--- src/rtl/control_sequencer.sv ---
// Hardwired control unit: fetch T0-T2, opcode decode in T3, execute T3-T6, sticky HALT.
// Optional macro CU_MEM_WAIT_EN: T1 holds until mem_rdy; otherwise fetch is a fixed 3 cycles.
module control_sequencer #(
  parameter logic [4:0] OP_ADD  = 5'b00011,
  parameter logic [4:0] OP_SUB  = 5'b00100,
  parameter logic [4:0] OP_AND  = 5'b00101,
  parameter logic [4:0] OP_OR   = 5'b00110,
  parameter logic [4:0] OP_MUL  = 5'b01110,
  parameter logic [4:0] OP_DIV  = 5'b01111,
  parameter logic [4:0] OP_MFHI = 5'b11000,
  parameter logic [4:0] OP_MFLO = 5'b11001,
  parameter logic [4:0] OP_NOP  = 5'b11010,
  parameter logic [4:0] OP_HALT = 5'b11011
) (
  input  logic       clock,
  input  logic       clear,
  input  logic [4:0] ir_op,
  input  logic       mem_rdy,
  input  logic       stop,
  output logic       Gra,
  output logic       Grb,
  output logic       Grc,
  output logic       Rin,
  output logic       Rout,
  output logic       BAout,
  output logic       CON_in,
  output logic       PCout,
  output logic       MARin,
  output logic       IncPC,
  output logic       Zlowin,
  output logic       Zhighin,
  output logic       PCin,
  output logic       MDRin,
  output logic       IRin,
  output logic       Yin,
  output logic       read,
  output logic       write,
  output logic       HIin,
  output logic       LOin,
  output logic       HIout,
  output logic       LOout,
  output logic       ZHIout,
  output logic       ZLOout,
  output logic       MDRout,
  output logic       Inportout,
  output logic       Cout,
  output logic [4:0] operation,
  output logic       run
);

  typedef enum logic [3:0] {
    ST_DEFAULT = 4'd0,
    ST_T0      = 4'd1,
    ST_T1      = 4'd2,
    ST_T2      = 4'd3,
    ST_T3      = 4'd4,
    ST_T4      = 4'd5,
    ST_T5      = 4'd6,
    ST_T6      = 4'd7,
    ST_HALT    = 4'd8
  } state_t;

  state_t state;
  state_t end_state;
  logic   alu_op;
  logic   md_op;

  function automatic logic is_alu(input logic [4:0] op);
    return (op == OP_ADD) || (op == OP_SUB) || (op == OP_AND) || (op == OP_OR);
  endfunction

  function automatic logic is_muldiv(input logic [4:0] op);
    return (op == OP_MUL) || (op == OP_DIV);
  endfunction

  // ir_op is stable from T3 onward because IR only loads at the end of T2
  assign alu_op    = is_alu(ir_op);
  assign md_op     = is_muldiv(ir_op);
  assign end_state = stop ? ST_HALT : ST_T0;

`ifndef CU_MEM_WAIT_EN
  logic unused_mem_rdy;
  assign unused_mem_rdy = mem_rdy;
`endif

  // State register and transition logic
  always_ff @(posedge clock or posedge clear) begin
    if (clear) begin
      state <= ST_DEFAULT;
    end else begin
      case (state)
        ST_DEFAULT: state <= ST_T0;
        ST_T0:      state <= ST_T1;
`ifdef CU_MEM_WAIT_EN
        ST_T1:      state <= mem_rdy ? ST_T2 : ST_T1;
`else
        ST_T1:      state <= ST_T2;
`endif
        ST_T2:      state <= ST_T3;
        ST_T3: begin
          if (alu_op || md_op) begin
            state <= ST_T4;
          end else if (ir_op == OP_HALT) begin
            state <= ST_HALT;
          end else begin
            state <= end_state;
          end
        end
        ST_T4:      state <= ST_T5;
        ST_T5:      state <= md_op ? ST_T6 : end_state;
        ST_T6:      state <= end_state;
        ST_HALT:    state <= ST_HALT;
        default:    state <= ST_DEFAULT;
      endcase
    end
  end

  // Per-state strobe decode; reserved strobes stay low in every state
  always_comb begin
    Gra = 1'b0;  Grb = 1'b0;  Grc = 1'b0;  Rin = 1'b0;  Rout = 1'b0;
    BAout = 1'b0;  CON_in = 1'b0;
    PCout = 1'b0;  MARin = 1'b0;  IncPC = 1'b0;  Zlowin = 1'b0;  Zhighin = 1'b0;
    PCin = 1'b0;  MDRin = 1'b0;  IRin = 1'b0;  Yin = 1'b0;  read = 1'b0;  write = 1'b0;
    HIin = 1'b0;  LOin = 1'b0;  HIout = 1'b0;  LOout = 1'b0;  ZHIout = 1'b0;  ZLOout = 1'b0;
    MDRout = 1'b0;  Inportout = 1'b0;  Cout = 1'b0;
    operation = 5'b00000;
    run = (state != ST_HALT);
    case (state)
      ST_T0: begin
        PCout = 1'b1;  MARin = 1'b1;  IncPC = 1'b1;  Zlowin = 1'b1;
      end
      ST_T1: begin
        ZLOout = 1'b1;  PCin = 1'b1;  read = 1'b1;  MDRin = 1'b1;
      end
      ST_T2: begin
        MDRout = 1'b1;  IRin = 1'b1;
      end
      ST_T3: begin
        if (alu_op) begin
          Grb = 1'b1;  Rout = 1'b1;  Yin = 1'b1;
        end else if (md_op) begin
          Gra = 1'b1;  Rout = 1'b1;  Yin = 1'b1;
        end else if (ir_op == OP_MFHI) begin
          Gra = 1'b1;  Rin = 1'b1;  HIout = 1'b1;
        end else if (ir_op == OP_MFLO) begin
          Gra = 1'b1;  Rin = 1'b1;  LOout = 1'b1;
        end else begin
          Gra = 1'b0;
        end
      end
      ST_T4: begin
        if (alu_op) begin
          Grc = 1'b1;  Rout = 1'b1;  Zlowin = 1'b1;  operation = ir_op;
        end else if (md_op) begin
          Grb = 1'b1;  Rout = 1'b1;  Zlowin = 1'b1;  Zhighin = 1'b1;  operation = ir_op;
        end else begin
          operation = 5'b00000;
        end
      end
      ST_T5: begin
        if (alu_op) begin
          ZLOout = 1'b1;  Gra = 1'b1;  Rin = 1'b1;
        end else if (md_op) begin
          ZLOout = 1'b1;  LOin = 1'b1;
        end else begin
          ZLOout = 1'b0;
        end
      end
      ST_T6: begin
        if (md_op) begin
          ZHIout = 1'b1;  HIin = 1'b1;
        end else begin
          ZHIout = 1'b0;
        end
      end
      default: begin
        operation = 5'b00000;
      end
    endcase
  end

endmodule

--- config.mk ---
export PLATFORM = ihp-sg13g2
export DESIGN_NAME = control_sequencer
export DESIGN_NICKNAME = d
export VERILOG_FILES = /design/src/rtl/control_sequencer.sv
export SDC_FILE = /design/constraint.sdc
export NUM_CORES = 1
export LEC_CHECK = 0
export ABC_CLOCK_PERIOD_IN_PS = 2200
export BUFFER_PORTS_ARGS = -buffer_cell sg13g2_buf_2
export CAP_MARGIN = 20
export CORE_AREA = 18 18 81 84
export CTS_CLUSTER_SIZE = 4
export DETAILED_ROUTE_END_ITERATION = 16
export DIE_AREA = 0 0 99 102
export MAX_ROUTING_LAYER = Metal4
export PLACE_DENSITY = 0.56
export SYNTH_ARGS = -nofsm -noshare
export SYNTH_HDL_FRONTEND = slang
export SYNTH_SLANG_ARGS = --single-unit
--- constraint.sdc ---
create_clock -name clock -period 2.2 [get_ports clock]
set_input_delay 0.44 -clock clock [delete_from_list [all_inputs] [get_ports clock]]
set_output_delay 0.44 -clock clock [all_outputs]
set_load 0.005 [all_outputs]
Yosys cells after proc, flatten, opt, wreduce, memory -nomap -nowiden --
Index checks and enable logic that the tools add are counted.
Operators by class: reduce and logical (&&, ||, !) cells 7, muxes and demuxes 40, eq/ne operators 18
Operators by type and width (count):
- 4-bit case mux with 9 select lines | 1
- 1-bit 2-to-1 mux | 27
- 4-bit by 3-bit == test with 1-bit output (second input constant) | 4
- 4-bit 2-to-1 mux | 4
- 5-bit by 3-bit == test with 1-bit output (second input constant) | 3
- 5-bit == test (second input constant) | 3
- 5-bit 2-to-1 mux | 3
- 5-bit by 4-bit == test with 1-bit output (second input constant) | 2
- 1-bit case mux with 2 select lines | 5
- 4-bit by 2-bit == test with 1-bit output (second input constant) | 2
- 5-bit by 2-bit == test with 1-bit output (second input constant) | 1
- 1-bit logical OR | 5
- 4-bit by 1-bit == test with 1-bit output (second input constant) | 1
- 4-bit == test (second input constant) | 1
- 4-bit zero test | 1
- 4-bit inequality test (second input constant) | 1
- 2-bit OR reduction | 1
Storage, ports and cells: register bits after elaboration 4

Longest topological paths before layout --
Gate-level depths: netlist of run 1.
word-level depth 7, depth in mapped cells 6

Worst setup path after synthesis of run 1 --
OpenSTA, ideal clock, no wires.
kind input to output, start input ir_op[4], end output ZHIout, stages on the path 4, setup slack 0.858 ns, data arrival time 0.902 ns, cells stage by stage nand2b_2 > or2_1 > nor3_1 > buf_1
On the way: longest elaborated chain between the ends 4, elaborated cells between the ends (all ways) 5
Ends and longest elaborated chain:
- from (decl) | RTL line 17 | input logic [4:0] ir_op,
- 5-bit by 4-bit == test with 1-bit output | RTL line 73 | return (op == OP_MUL) || (op == OP_DIV);
- 1-bit logical OR (*) | RTL line 73
- 1-bit 2-to-1 mux (*) (2 in series)
- to (decl) | RTL line 42 | output logic ZHIout,
Every way passes the cells marked *; elsewhere a longest branch is shown, timed or not.

Worst setup path in the final report of run 1 --
start input ir_op[3], end output Zlowin
On the way: longest elaborated chain between the ends 6, elaborated cells between the ends (all ways) 13
Ends and longest elaborated chain:
- 5-bit by 2-bit == test with 1-bit output or 5-bit by 3-bit == test with 1-bit output (tied branches) | RTL line 69 | return (op == OP_ADD) || (op == OP_SUB) || (op == OP_AND) || (op == OP_OR);
- 1-bit logical OR (3 in series) | RTL line 69
- 1-bit 2-to-1 mux (*) | RTL line 152 | if (alu_op) begin
- 1-bit case mux with 2 select lines (*) | RTL line 128 | case (state)
- to (decl) | RTL line 30 | output logic Zlowin,
Marks and branches as above.

==> results_dict.tcl, run 1 <==
set metrics [dict create \
    ff2ff_path_depth 4 \
    peakVddDrop_mv 2.578 \
    wl_microns 3150 \
    multi_input_area_sq_um 803.8 \
    power.leakage_nw 162.7 \
    dieArea_sq_um 10100 \
    drc_errors 0 \
    hold_ws_ns 0.3623 \
    ys_ff_latch 4 \
    p_clk_share_pct 8.6 \
    critPathLaunchType "input port" \
    final-hold-violation-count 0 \
    h-tree-depth 1 \
    outcome "finished, final reports clean" \
    yosysMostFrequentCell "buf_1" \
    maxSlewViolCount 0 \
    critPathArrivalTime_ns 1.32 \
    ys_warn_count 1 \
    holdPathEnd "state[1]" \
    combPwrFrac_pct 60.0 \
    wl_metal2_microns 1731 \
    finalPower_mw 0.5339 \
    hold_buffers 0 \
    worstSetupPathType "input port to output pin" \
    nFillCells 284 \
    grt_antenna_before_repair 0 \
    p_switching_mw 0.2137 \
    setup_viol 0 \
    switching_share_pct 40.02 \
    clkSlewWorstSetupHoldPaths_ns 0.03 \
    fp.dieH_microns 102 \
    crit_required_ns 1.76 \
    p_int_mw 0.3201 \
    clock_path_buffers 2 \
    cts_tree "done" \
    reg2reg_from "state[1]" \
    reg_top3 "state x4" \
    yosysTopAreaCellShare_pct 15.68 \
    clock_latency_ns 0.14 \
    end_kind "output pin" \
    grt-ovfl-total 0 \
    hold_path.class "flop to flop" \
    taps 0 \
    crit-reg2reg-capture "state[3]" \
    cp_max_fo 8 \
    grt_max_degree 9 \
    top_layer "Metal4" \
    diodes 0 \
    regMostFlops "state" \
    nNetsFinal 149 \
    drv_fanout 0 \
    pwr-share-seq_pct 31.4 \
    yosys.area.top_type "dfrbpq_1" \
    drive_gt1_share_pct 36.23 \
    io_buffer_count 34 \
    max_freq_mhz 569.6 \
    hold_start "state[3]" \
    cts_setup_buffers 0 \
    track_usage_pct 6.148 \
    dr_wl_metal4_microns 25 \
    regArea_sq_um 196.0 \
    hold_path_depth 1 \
    die_w_microns 99 \
    vias 734 \
    core_area_sq_um 4010 \
    ys.flop_type "dfrbpq_1" \
    cap_viol_max_count 0 \
    synth_area_per_cell_sq_um 11.36 \
    synthToLayoutAreaGrowth_pct 16.55 \
    rows 17 \
    utilization_pct 36.33 \
    tightest_slew_ns 0.4594 \
    gp_congestion 0.7004 \
    synthTopCellsByCount "13 x buf_1, 10 x nand2_1, 9 x inv_1, 9 x nor2_1" \
    dp_hpwl_microns 2630 \
    cts_root_buf "buf_2" \
    numClockSinks 4 \
    dr.first_iter.drc_count 26 \
    fin_crit_sh_pct 79.79 \
    drtPass1Iterations 4 \
    largest_reg_flops 4 \
    ys_seq_area_share_pct 15.68 \
    ant_nets 0 \
    cts_resized 0 \
    initial_utilization_pct 31.18 \
    power.density_nw_per_um2 366.5 \
    fin_setup_tns_ns 0 \
    routedWlPerCell_microns 22.83 \
    wl_metal3_microns 1393 \
    grt_pass1_vias 822 \
    synthTopCellsByArea "dfrbpq_1 16%, buf_1 7.5%, nor3_2 6.5%, a21oi_1 5.8%, nand2_1 5.8%" \
    fin_skew_ns 0.003172 \
    syn_inst 110 \
    slew_headroom_pct 81.68 \
    numCtsBuffers 3 \
    syn-cell-area_sq_um 1250 \
    rsz0062_at_grt "no" \
    ff2ff_setup_slack_ns 1.32 \
    final.min_clock_period_ns 1.755 \
    grt_pass1_wl_microns 5097 \
    ys_types 30 \
    viasPerCell 5.319 \
    io_pins 42 \
]
## cell type report
cell class,instances,area share [%]
clock buffer,3,1.868
sequential,4,13.45
tie,6,2.989
timing repair buffer,38,23.16
multi-input combinational,78,55.17
inverter,9,3.362
## cell usage in the layout (no fill, tap or decap), types with 2 or more instances in the layout
master    count
buf_2        37
nand2_1      10
nor2_1        9
inv_1         9
o21ai_1       8
a21oi_1       8
tielo         6
nor3_2        5
nand2b_1      5
nand3b_1      5
or2_1         4
buf_1         4
dfrbpq_1      4
nand2b_2      3
a21o_1        3
nor3_1        3
nand2_2       2
nand3_1       2
## routing by layer
layer	global-route usage [%]	up-vias
Metal5	-	-
Metal4	0	0
Metal3	6.949	6
Metal2	11.28	325
Metal1	-	403
## worst max-delay path: stages
cell	delay, ns
buf_2	0.10
or2_1	0.09
o21ai_1	0.06
a22oi_1	0.37
o21ai_1	0.15
buf_2	0.11
## how the worst max path moves through the flow
stage                     cells past startpoint  endpoint  startpoint
after detailed placement                      6    Zlowin    ir_op[3]
final                                         6    Zlowin    ir_op[3]
after global placement                        6    ZLOout    ir_op[2]
after floorplan                               4    ZHIout    ir_op[4]
after CTS                                     6    Zlowin    ir_op[3]
after global routing                          6    Zlowin    ir_op[2]
## through the flow
step                instances  instance area, sq um  setup slack (ns)
floorplan                 115                  1286            0.8576
global route              138                  1457            0.3626
finish                    138                  1457            0.4445
global placement          135                  1430            0.4862
detailed placement        135                  1430            0.4379
CTS                       138                  1457            0.4372
## kinds of logic after synthesis
group | count (synthesis) | synth area share (%)
compound gates | 21 | 16.69
flops | 4 | 15.68
buf+inv | 27 | 19.45
xor+xnor | 2 | 2.322
other cells | 1 | 0.5806
simple gates | 55 | 45.28
## power by group through the flow
stage	clock (mW)	combinational, mW	sequential, mW
floorplan	0	0.262	0.156
global placement	0	0.315	0.170
detailed placement	0	0.322	0.169
CTS	0.0455	0.325	0.168
global route	0.0490	0.361	0.174
finish	0.0459	0.320	0.168
(Power assumes the default switching activity.)
==> run 2, diff against run 1 <==
ABC_AREA = 1   (was not set)
ABC_CLOCK_PERIOD_IN_PS = 1770   (was 2200)
PLACE_DENSITY = 0.45   (was 0.56)
clock period = 1.77 ns   (was 2.2 ns; I/O delays follow)
==> run 2 against run 1 <==
- count of clock-buffer cells in the layout did not move
- combinational power fell by 21%
- via count fell by 18%
- utilization fell by 7.2 points
- largest cell class unchanged
- global-route usage fell by 1.1 points
- synthesized area fell by 30%
==> results_dict.tcl, run 2 <==
set metrics [dict create \
    fp.dieH_microns 102 \
    crit_required_ns 1.42 \
    dr.first_iter.drc_count 38 \
    regMostFlops "state" \
    power.leakage_nw 177.4 \
    pre_cts_slack_ns 0.2093 \
    cp_max_fo 5 \
    core_area_sq_um 4010 \
    utilization_pct 29.14 \
    vias 599 \
    peakVddDrop_mv 0.9678 \
    wl_microns 2582 \
    fin_setup_tns_ns 0 \
    io_pins 42 \
    synth_area_per_cell_sq_um 9.423 \
    drc_errors 0 \
    critPathLaunchType "input port" \
    hold_buffers 0 \
    synthTopCellsByArea "dfrbpq_1 22%, nand2_1 16%, nor2_1 13%, buf_1 11%, inv_1 9.3%" \
    synthTopCellsByCount "19 x nand2_1, 16 x nor2_1, 15 x inv_1, 13 x buf_1, 7 x nand3_1" \
    diodes 0 \
    ys_warn_count 1 \
    yosysMostFrequentCell "nand2_1" \
    drive_gt1_share_pct 32.26 \
    setup_slack_ns 0.2128 \
    power.density_nw_per_um2 435.0 \
    rsz0062_at_grt "no" \
    drtPass1Iterations 4 \
    yosysTopAreaCellShare_pct 22.36 \
    numClockSinks 4 \
    largest_reg_flops 4 \
    ys_types 17 \
    dp_hpwl_microns 2277 \
    critPathArrivalTime_ns 1.20 \
    io_buffer_count 34 \
    outcome "finished, final reports clean" \
    gp_congestion 0.6667 \
    track_usage_pct 5.040 \
    ys_ff_latch 4 \
    end_kind "output pin" \
    dieArea_sq_um 10100 \
    final.min_clock_period_ns 1.557 \
    yosys.area.top_type "dfrbpq_1" \
    setup_viol 0 \
    ys_seq_area_share_pct 22.36 \
    final-hold-violation-count 0 \
    nFillCells 308 \
    clock_path_buffers 2 \
    grt_antenna_before_repair 0 \
    synthToLayoutAreaGrowth_pct 33.33 \
    reg_top3 "state x4" \
    grt_pass1_vias 686 \
    place_inst 121 \
    nNetsFinal 135 \
    grt_pass1_wl_microns 4147 \
    ant_nets 0 \
    final_cell_mix "37 x buf_2, 19 x nand2_1, 16 x nor2_1" \
    tightest_slew_ns 0.3061 \
    taps 0 \
    cts_root_buf "buf_2" \
    numCtsBuffers 3 \
    hold_path.class "flop to flop" \
    slew_headroom_pct 87.79 \
    clkSlewWorstSetupHoldPaths_ns 0.03 \
    rows 17 \
    cap_viol_max_count 0 \
    ys.flop_type "dfrbpq_1" \
    maxSlewViolCount 0 \
    fin_skew_ns 0.001526 \
    routedWlPerCell_microns 20.82 \
    hold_ws_ns 0.3781 \
    worstSetupPathType "input port to output pin" \
    final_common_cell "buf_2" \
    initial_utilization_pct 21.86 \
    grt_max_degree 7 \
    cts_resized 0 \
    max_freq_mhz 642.2 \
    viasPerCell 4.831 \
    die_w_microns 99 \
    fin_crit_sh_pct 87.98 \
    final_cells 124 \
    syn_inst 93 \
    cts_setup_buffers 0 \
    grt-ovfl-total 0 \
    h-tree-depth 1 \
    drv_fanout 0 \
    syn-cell-area_sq_um 876.4 \
    cts_tree "done" \
    clock_latency_ns 0.14 \
]
==> run 2: cell types whose count changed in the layout (fill, tap and decap cells not counted), moves of 5 or more <==
cell	before	now
a21oi_1	8	1
nor3_2	5	0
inv_1	9	15
nor2_1	9	16
o21ai_1	8	0
nand3_1	2	7
nand3b_1	5	0
nand2_1	10	19
==> run 2: critical path, stage by stage <==
cell and delay, ns:
buf_2 0.07, inv_1 0.04, nand4_1 0.27, inv_1 0.14, nor2_1 0.08, inv_1 0.04, nand2_1 0.08, nand2_1 0.06
buf_2 0.08
==> run 2: logic make-up after synthesis <==
logic type	Yosys count	share of synthesized area [%]
buffers and inverters	28	20.08
AOI/OAI and AO/OA	2	2.484
DFF	4	22.36
other	1	0.8282
and+or+nand+nor	58	54.24
==> run 2: final cells by class <==
cell class              instances  area (sq um)  area share [%]
multi-input cells              60         497.1           42.55
inverters                      15         81.65           6.988
repair buffers                 36         323.0           27.64
clock buffers                   3         27.22           2.329
flip-flops and latches          4         196.0           16.77
tie cells                       6         43.55           3.727
==> run 2: stage by stage <==
stage,power [mW],area (sq um)
6_report,0.5083,1168
2_1_floorplan,0.3493,912.6
3_3_place_gp,0.4590,1141
5_1_grt,0.5559,1168
3_5_place_dp,0.4580,1141
4_1_cts,0.5143,1168
==> run 2: report_power, final <==
part	switching, mW	internal, mW	total [mW]
registers	0.0245	0.176	0.201
logic	0.138	0.114	0.252
clock network	0.0222	0.0330	0.0554
total	0.185	0.323	0.508
==> run 2: final timing paths <==
kind | from | to | slack, ns | cells after the start
setup reg to reg | state[3] | state[2] | 0.79 | 8
max in group asynchronous | clear | state[1] | 1.26 | 2
min in group asynchronous | clear | state[3] | 0.49 | 2
setup / recovery | ir_op[4] | Rout | 0.21 | 9
hold reg to reg | state[0] | state[1] | 0.38 | 2
hold / removal | state[0] | state[1] | 0.38 | 2
==> run 2: layer usage <==
metal   vias up  global-route usage [%]  wire [microns]
Metal5        -                       -               0
Metal1      334                       -               -
Metal4        0                       0               7
Metal3        2                   6.206            1251
Metal2      263                   8.604            1323
==> run 3, diff against run 2 <==
--- a/config.mk
+++ b/config.mk
@@ -6,5 +6,4 @@
 export NUM_CORES = 1
 export LEC_CHECK = 0
-export ABC_AREA = 1
 export ABC_CLOCK_PERIOD_IN_PS = 1770
 export BUFFER_PORTS_ARGS = -buffer_cell sg13g2_buf_2
@@ -15,5 +14,5 @@
 export DIE_AREA = 0 0 99 102
 export MAX_ROUTING_LAYER = Metal4
-export PLACE_DENSITY = 0.45
+export PLACE_DENSITY = 0.56
 export SYNTH_ARGS = -nofsm -noshare
 export SYNTH_HDL_FRONTEND = slang
==> constraint.sdc (replaced) <==
create_clock -name clock -period 1.77 [get_ports clock]
set_input_delay 0.177 -clock clock [delete_from_list [all_inputs] [get_ports clock]]
set_output_delay 0.177 -clock clock [all_outputs]
set_load 0.005 [all_outputs]
==> run 3 against run 2 <==
- count of clock-buffer cells in the layout unchanged
- fmax rose by 25%
- via count increased by 20%
- first-iteration DRC count shrank 50%
- flip-flop and latch count did not move
- largest cell class unchanged
- clock skew decreased by 0.0014 ns
- critical endpoint is now operation[1]
- combinational power up 57%
==> results_dict.tcl, run 3 (synthesis gave the netlist of run 1 again) <==
set metrics [dict create \
    cts_root_buf "buf_2" \
    viasPerCell 5.203 \
    nNetsFinal 149 \
    grt-ovfl-total 0 \
    place_inst 135 \
    peakVddDrop_mv 2.512 \
    numCtsBuffers 3 \
    h-tree-depth 1 \
    crit-reg2reg-capture "state[3]" \
    dieArea_sq_um 10100 \
    fp.dieH_microns 102 \
    hold_path.class "input port to asynchronous set/reset pin" \
    fin_skew_ns 0.00008764 \
    end_kind "output pin" \
    setup_viol 0 \
    synthToLayoutAreaGrowth_pct 16.55 \
    io_pins 42 \
    outcome "finished, final reports clean" \
    core_area_sq_um 4010 \
    drc_errors 0 \
    dp_hpwl_microns 2627 \
    numClockSinks 4 \
    grt_antenna_before_repair 0 \
    finalPower_mw 0.6630 \
    pre_cts_slack_ns 0.5693 \
    cts_resized 0 \
    ant_nets 0 \
    gp_congestion 0.7004 \
    taps 0 \
    final_cells 138 \
    reg_top3 "state x4" \
    ff2ff_path_depth 4 \
    rsz0062_at_grt "no" \
    clkSlewWorstSetupHoldPaths_ns 0.03 \
    drtPass1Iterations 4 \
    track_usage_pct 6.033 \
    power.density_nw_per_um2 455.1 \
    clock_path_buffers 2 \
    slew_headroom_pct 83.27 \
    reg2reg_from "state[1]" \
    drive_gt1_share_pct 36.23 \
    final.min_clock_period_ns 1.246 \
    ff2ff_setup_slack_ns 0.88 \
    fin_setup_tns_ns 0 \
    worstSetupPathType "flop to output pin" \
    grt_pass1_wl_microns 4946 \
    diodes 0 \
    setup_slack_ns 0.5242 \
    clock_latency_ns 0.14 \
    grt_pass1_vias 801 \
    crit_required_ns 1.59 \
    fin_crit_sh_pct 70.38 \
    wl_metal3_microns 1321 \
    vias 718 \
    final_cell_mix "37 x buf_2, 10 x nand2_1, 9 x nor2_1, 9 x inv_1" \
    maxSlewViolCount 0 \
    tightest_slew_ns 0.4195 \
    io_buffer_count 34 \
    wl_microns 3097 \
    regMostFlops "state" \
    largest_reg_flops 4 \
    routedWlPerCell_microns 22.44 \
    dr_wl_metal4_microns 23 \
    wl_metal2_microns 1752 \
    max_freq_mhz 802.7 \
    cts_setup_buffers 0 \
    drv_fanout 0 \
    critPathArrivalTime_ns 1.07 \
    die_w_microns 99 \
    critPathLaunchType "flop" \
    cap_viol_max_count 0 \
    cts_tree "done" \
    grt_max_degree 9 \
    final-hold-violation-count 0 \
    final_common_cell "buf_2" \
    power.leakage_nw 162.7 \
    cp_max_fo 8 \
    rows 17 \
    nFillCells 285 \
    hold_buffers 0 \
    dr.first_iter.drc_count 19 \
    initial_utilization_pct 31.18 \
]
## run 3: cell types whose count changed in the layout (fill, tap and decap cells not counted), moves of 5 or more
cell | previous run | this run
o21ai_1 | 0 | 8
nand3b_1 | 0 | 5
nand2_1 | 19 | 10
a21oi_1 | 1 | 8
nor3_2 | 0 | 5
nand3_1 | 7 | 2
inv_1 | 15 | 9
nor2_1 | 16 | 9
## run 3: worst max path at each step
| stage | start | end | slack [ns] | depth (start not counted) |
|---|---|---|---|---|
| 6_report | state[0] | operation[1] | 0.52 | 6 |
| 5_1_grt | state[0] | operation[0] | 0.44 | 6 |
| 4_1_cts | state[0] | operation[1] | 0.52 | 6 |
| 3_5_place_dp | ir_op[3] | ZLOout | 0.57 | 6 |
| 3_3_place_gp | ir_op[2] | ZLOout | 0.58 | 6 |
| 2_1_floorplan | state[3] | operation[3] | 0.95 | 4 |
## run 3: report_power, final
group | internal [mW] | total, mW | switching, mW
clock | 0.0330 | 0.0566 | 0.0234
sequential | 0.177 | 0.210 | 0.0335
combinational | 0.188 | 0.396 | 0.208
total | 0.398 | 0.663 | 0.265
## run 3: layout make-up
cell class / instances / area, sq um / share of cell area (%)
Sequential cell: 4 / 196.0 / 13.45
Inverter: 9 / 48.99 / 3.362
Timing Repair Buffer: 38 / 337.5 / 23.16
Multi-Input combinational cell: 78 / 803.8 / 55.17
Clock buffer: 3 / 27.22 / 1.868
Tie cell: 6 / 43.55 / 2.989
## run 3: layer usage
metal,vias to the layer above,GRT usage [%],part of all wire [%]
Metal1,403,-,-
Metal2,305,11.14,57
Metal3,10,6.763,43
Metal4,0,0,0.74
Metal5,-,-,0
## run 3: worst max-delay path, stage by stage (launching register included)
cell	delay, ns
dfrbpq_1	0.26
buf_1	0.16
nand2b_2	0.10
nor2_2	0.12
nand2_1	0.09
nor3_2	0.08
buf_2	0.11
## run 3: through the flow
step           utilization, %  hold WS [ns]  cell area, sq um
2_1_floorplan               -        0.2966              1286
3_3_place_gp            35.66        0.3599              1430
3_5_place_dp            35.66        0.3514              1430
4_1_cts                 36.33        0.3153              1457
5_1_grt                 36.33        0.3149              1457
6_report                36.33        0.3129              1457
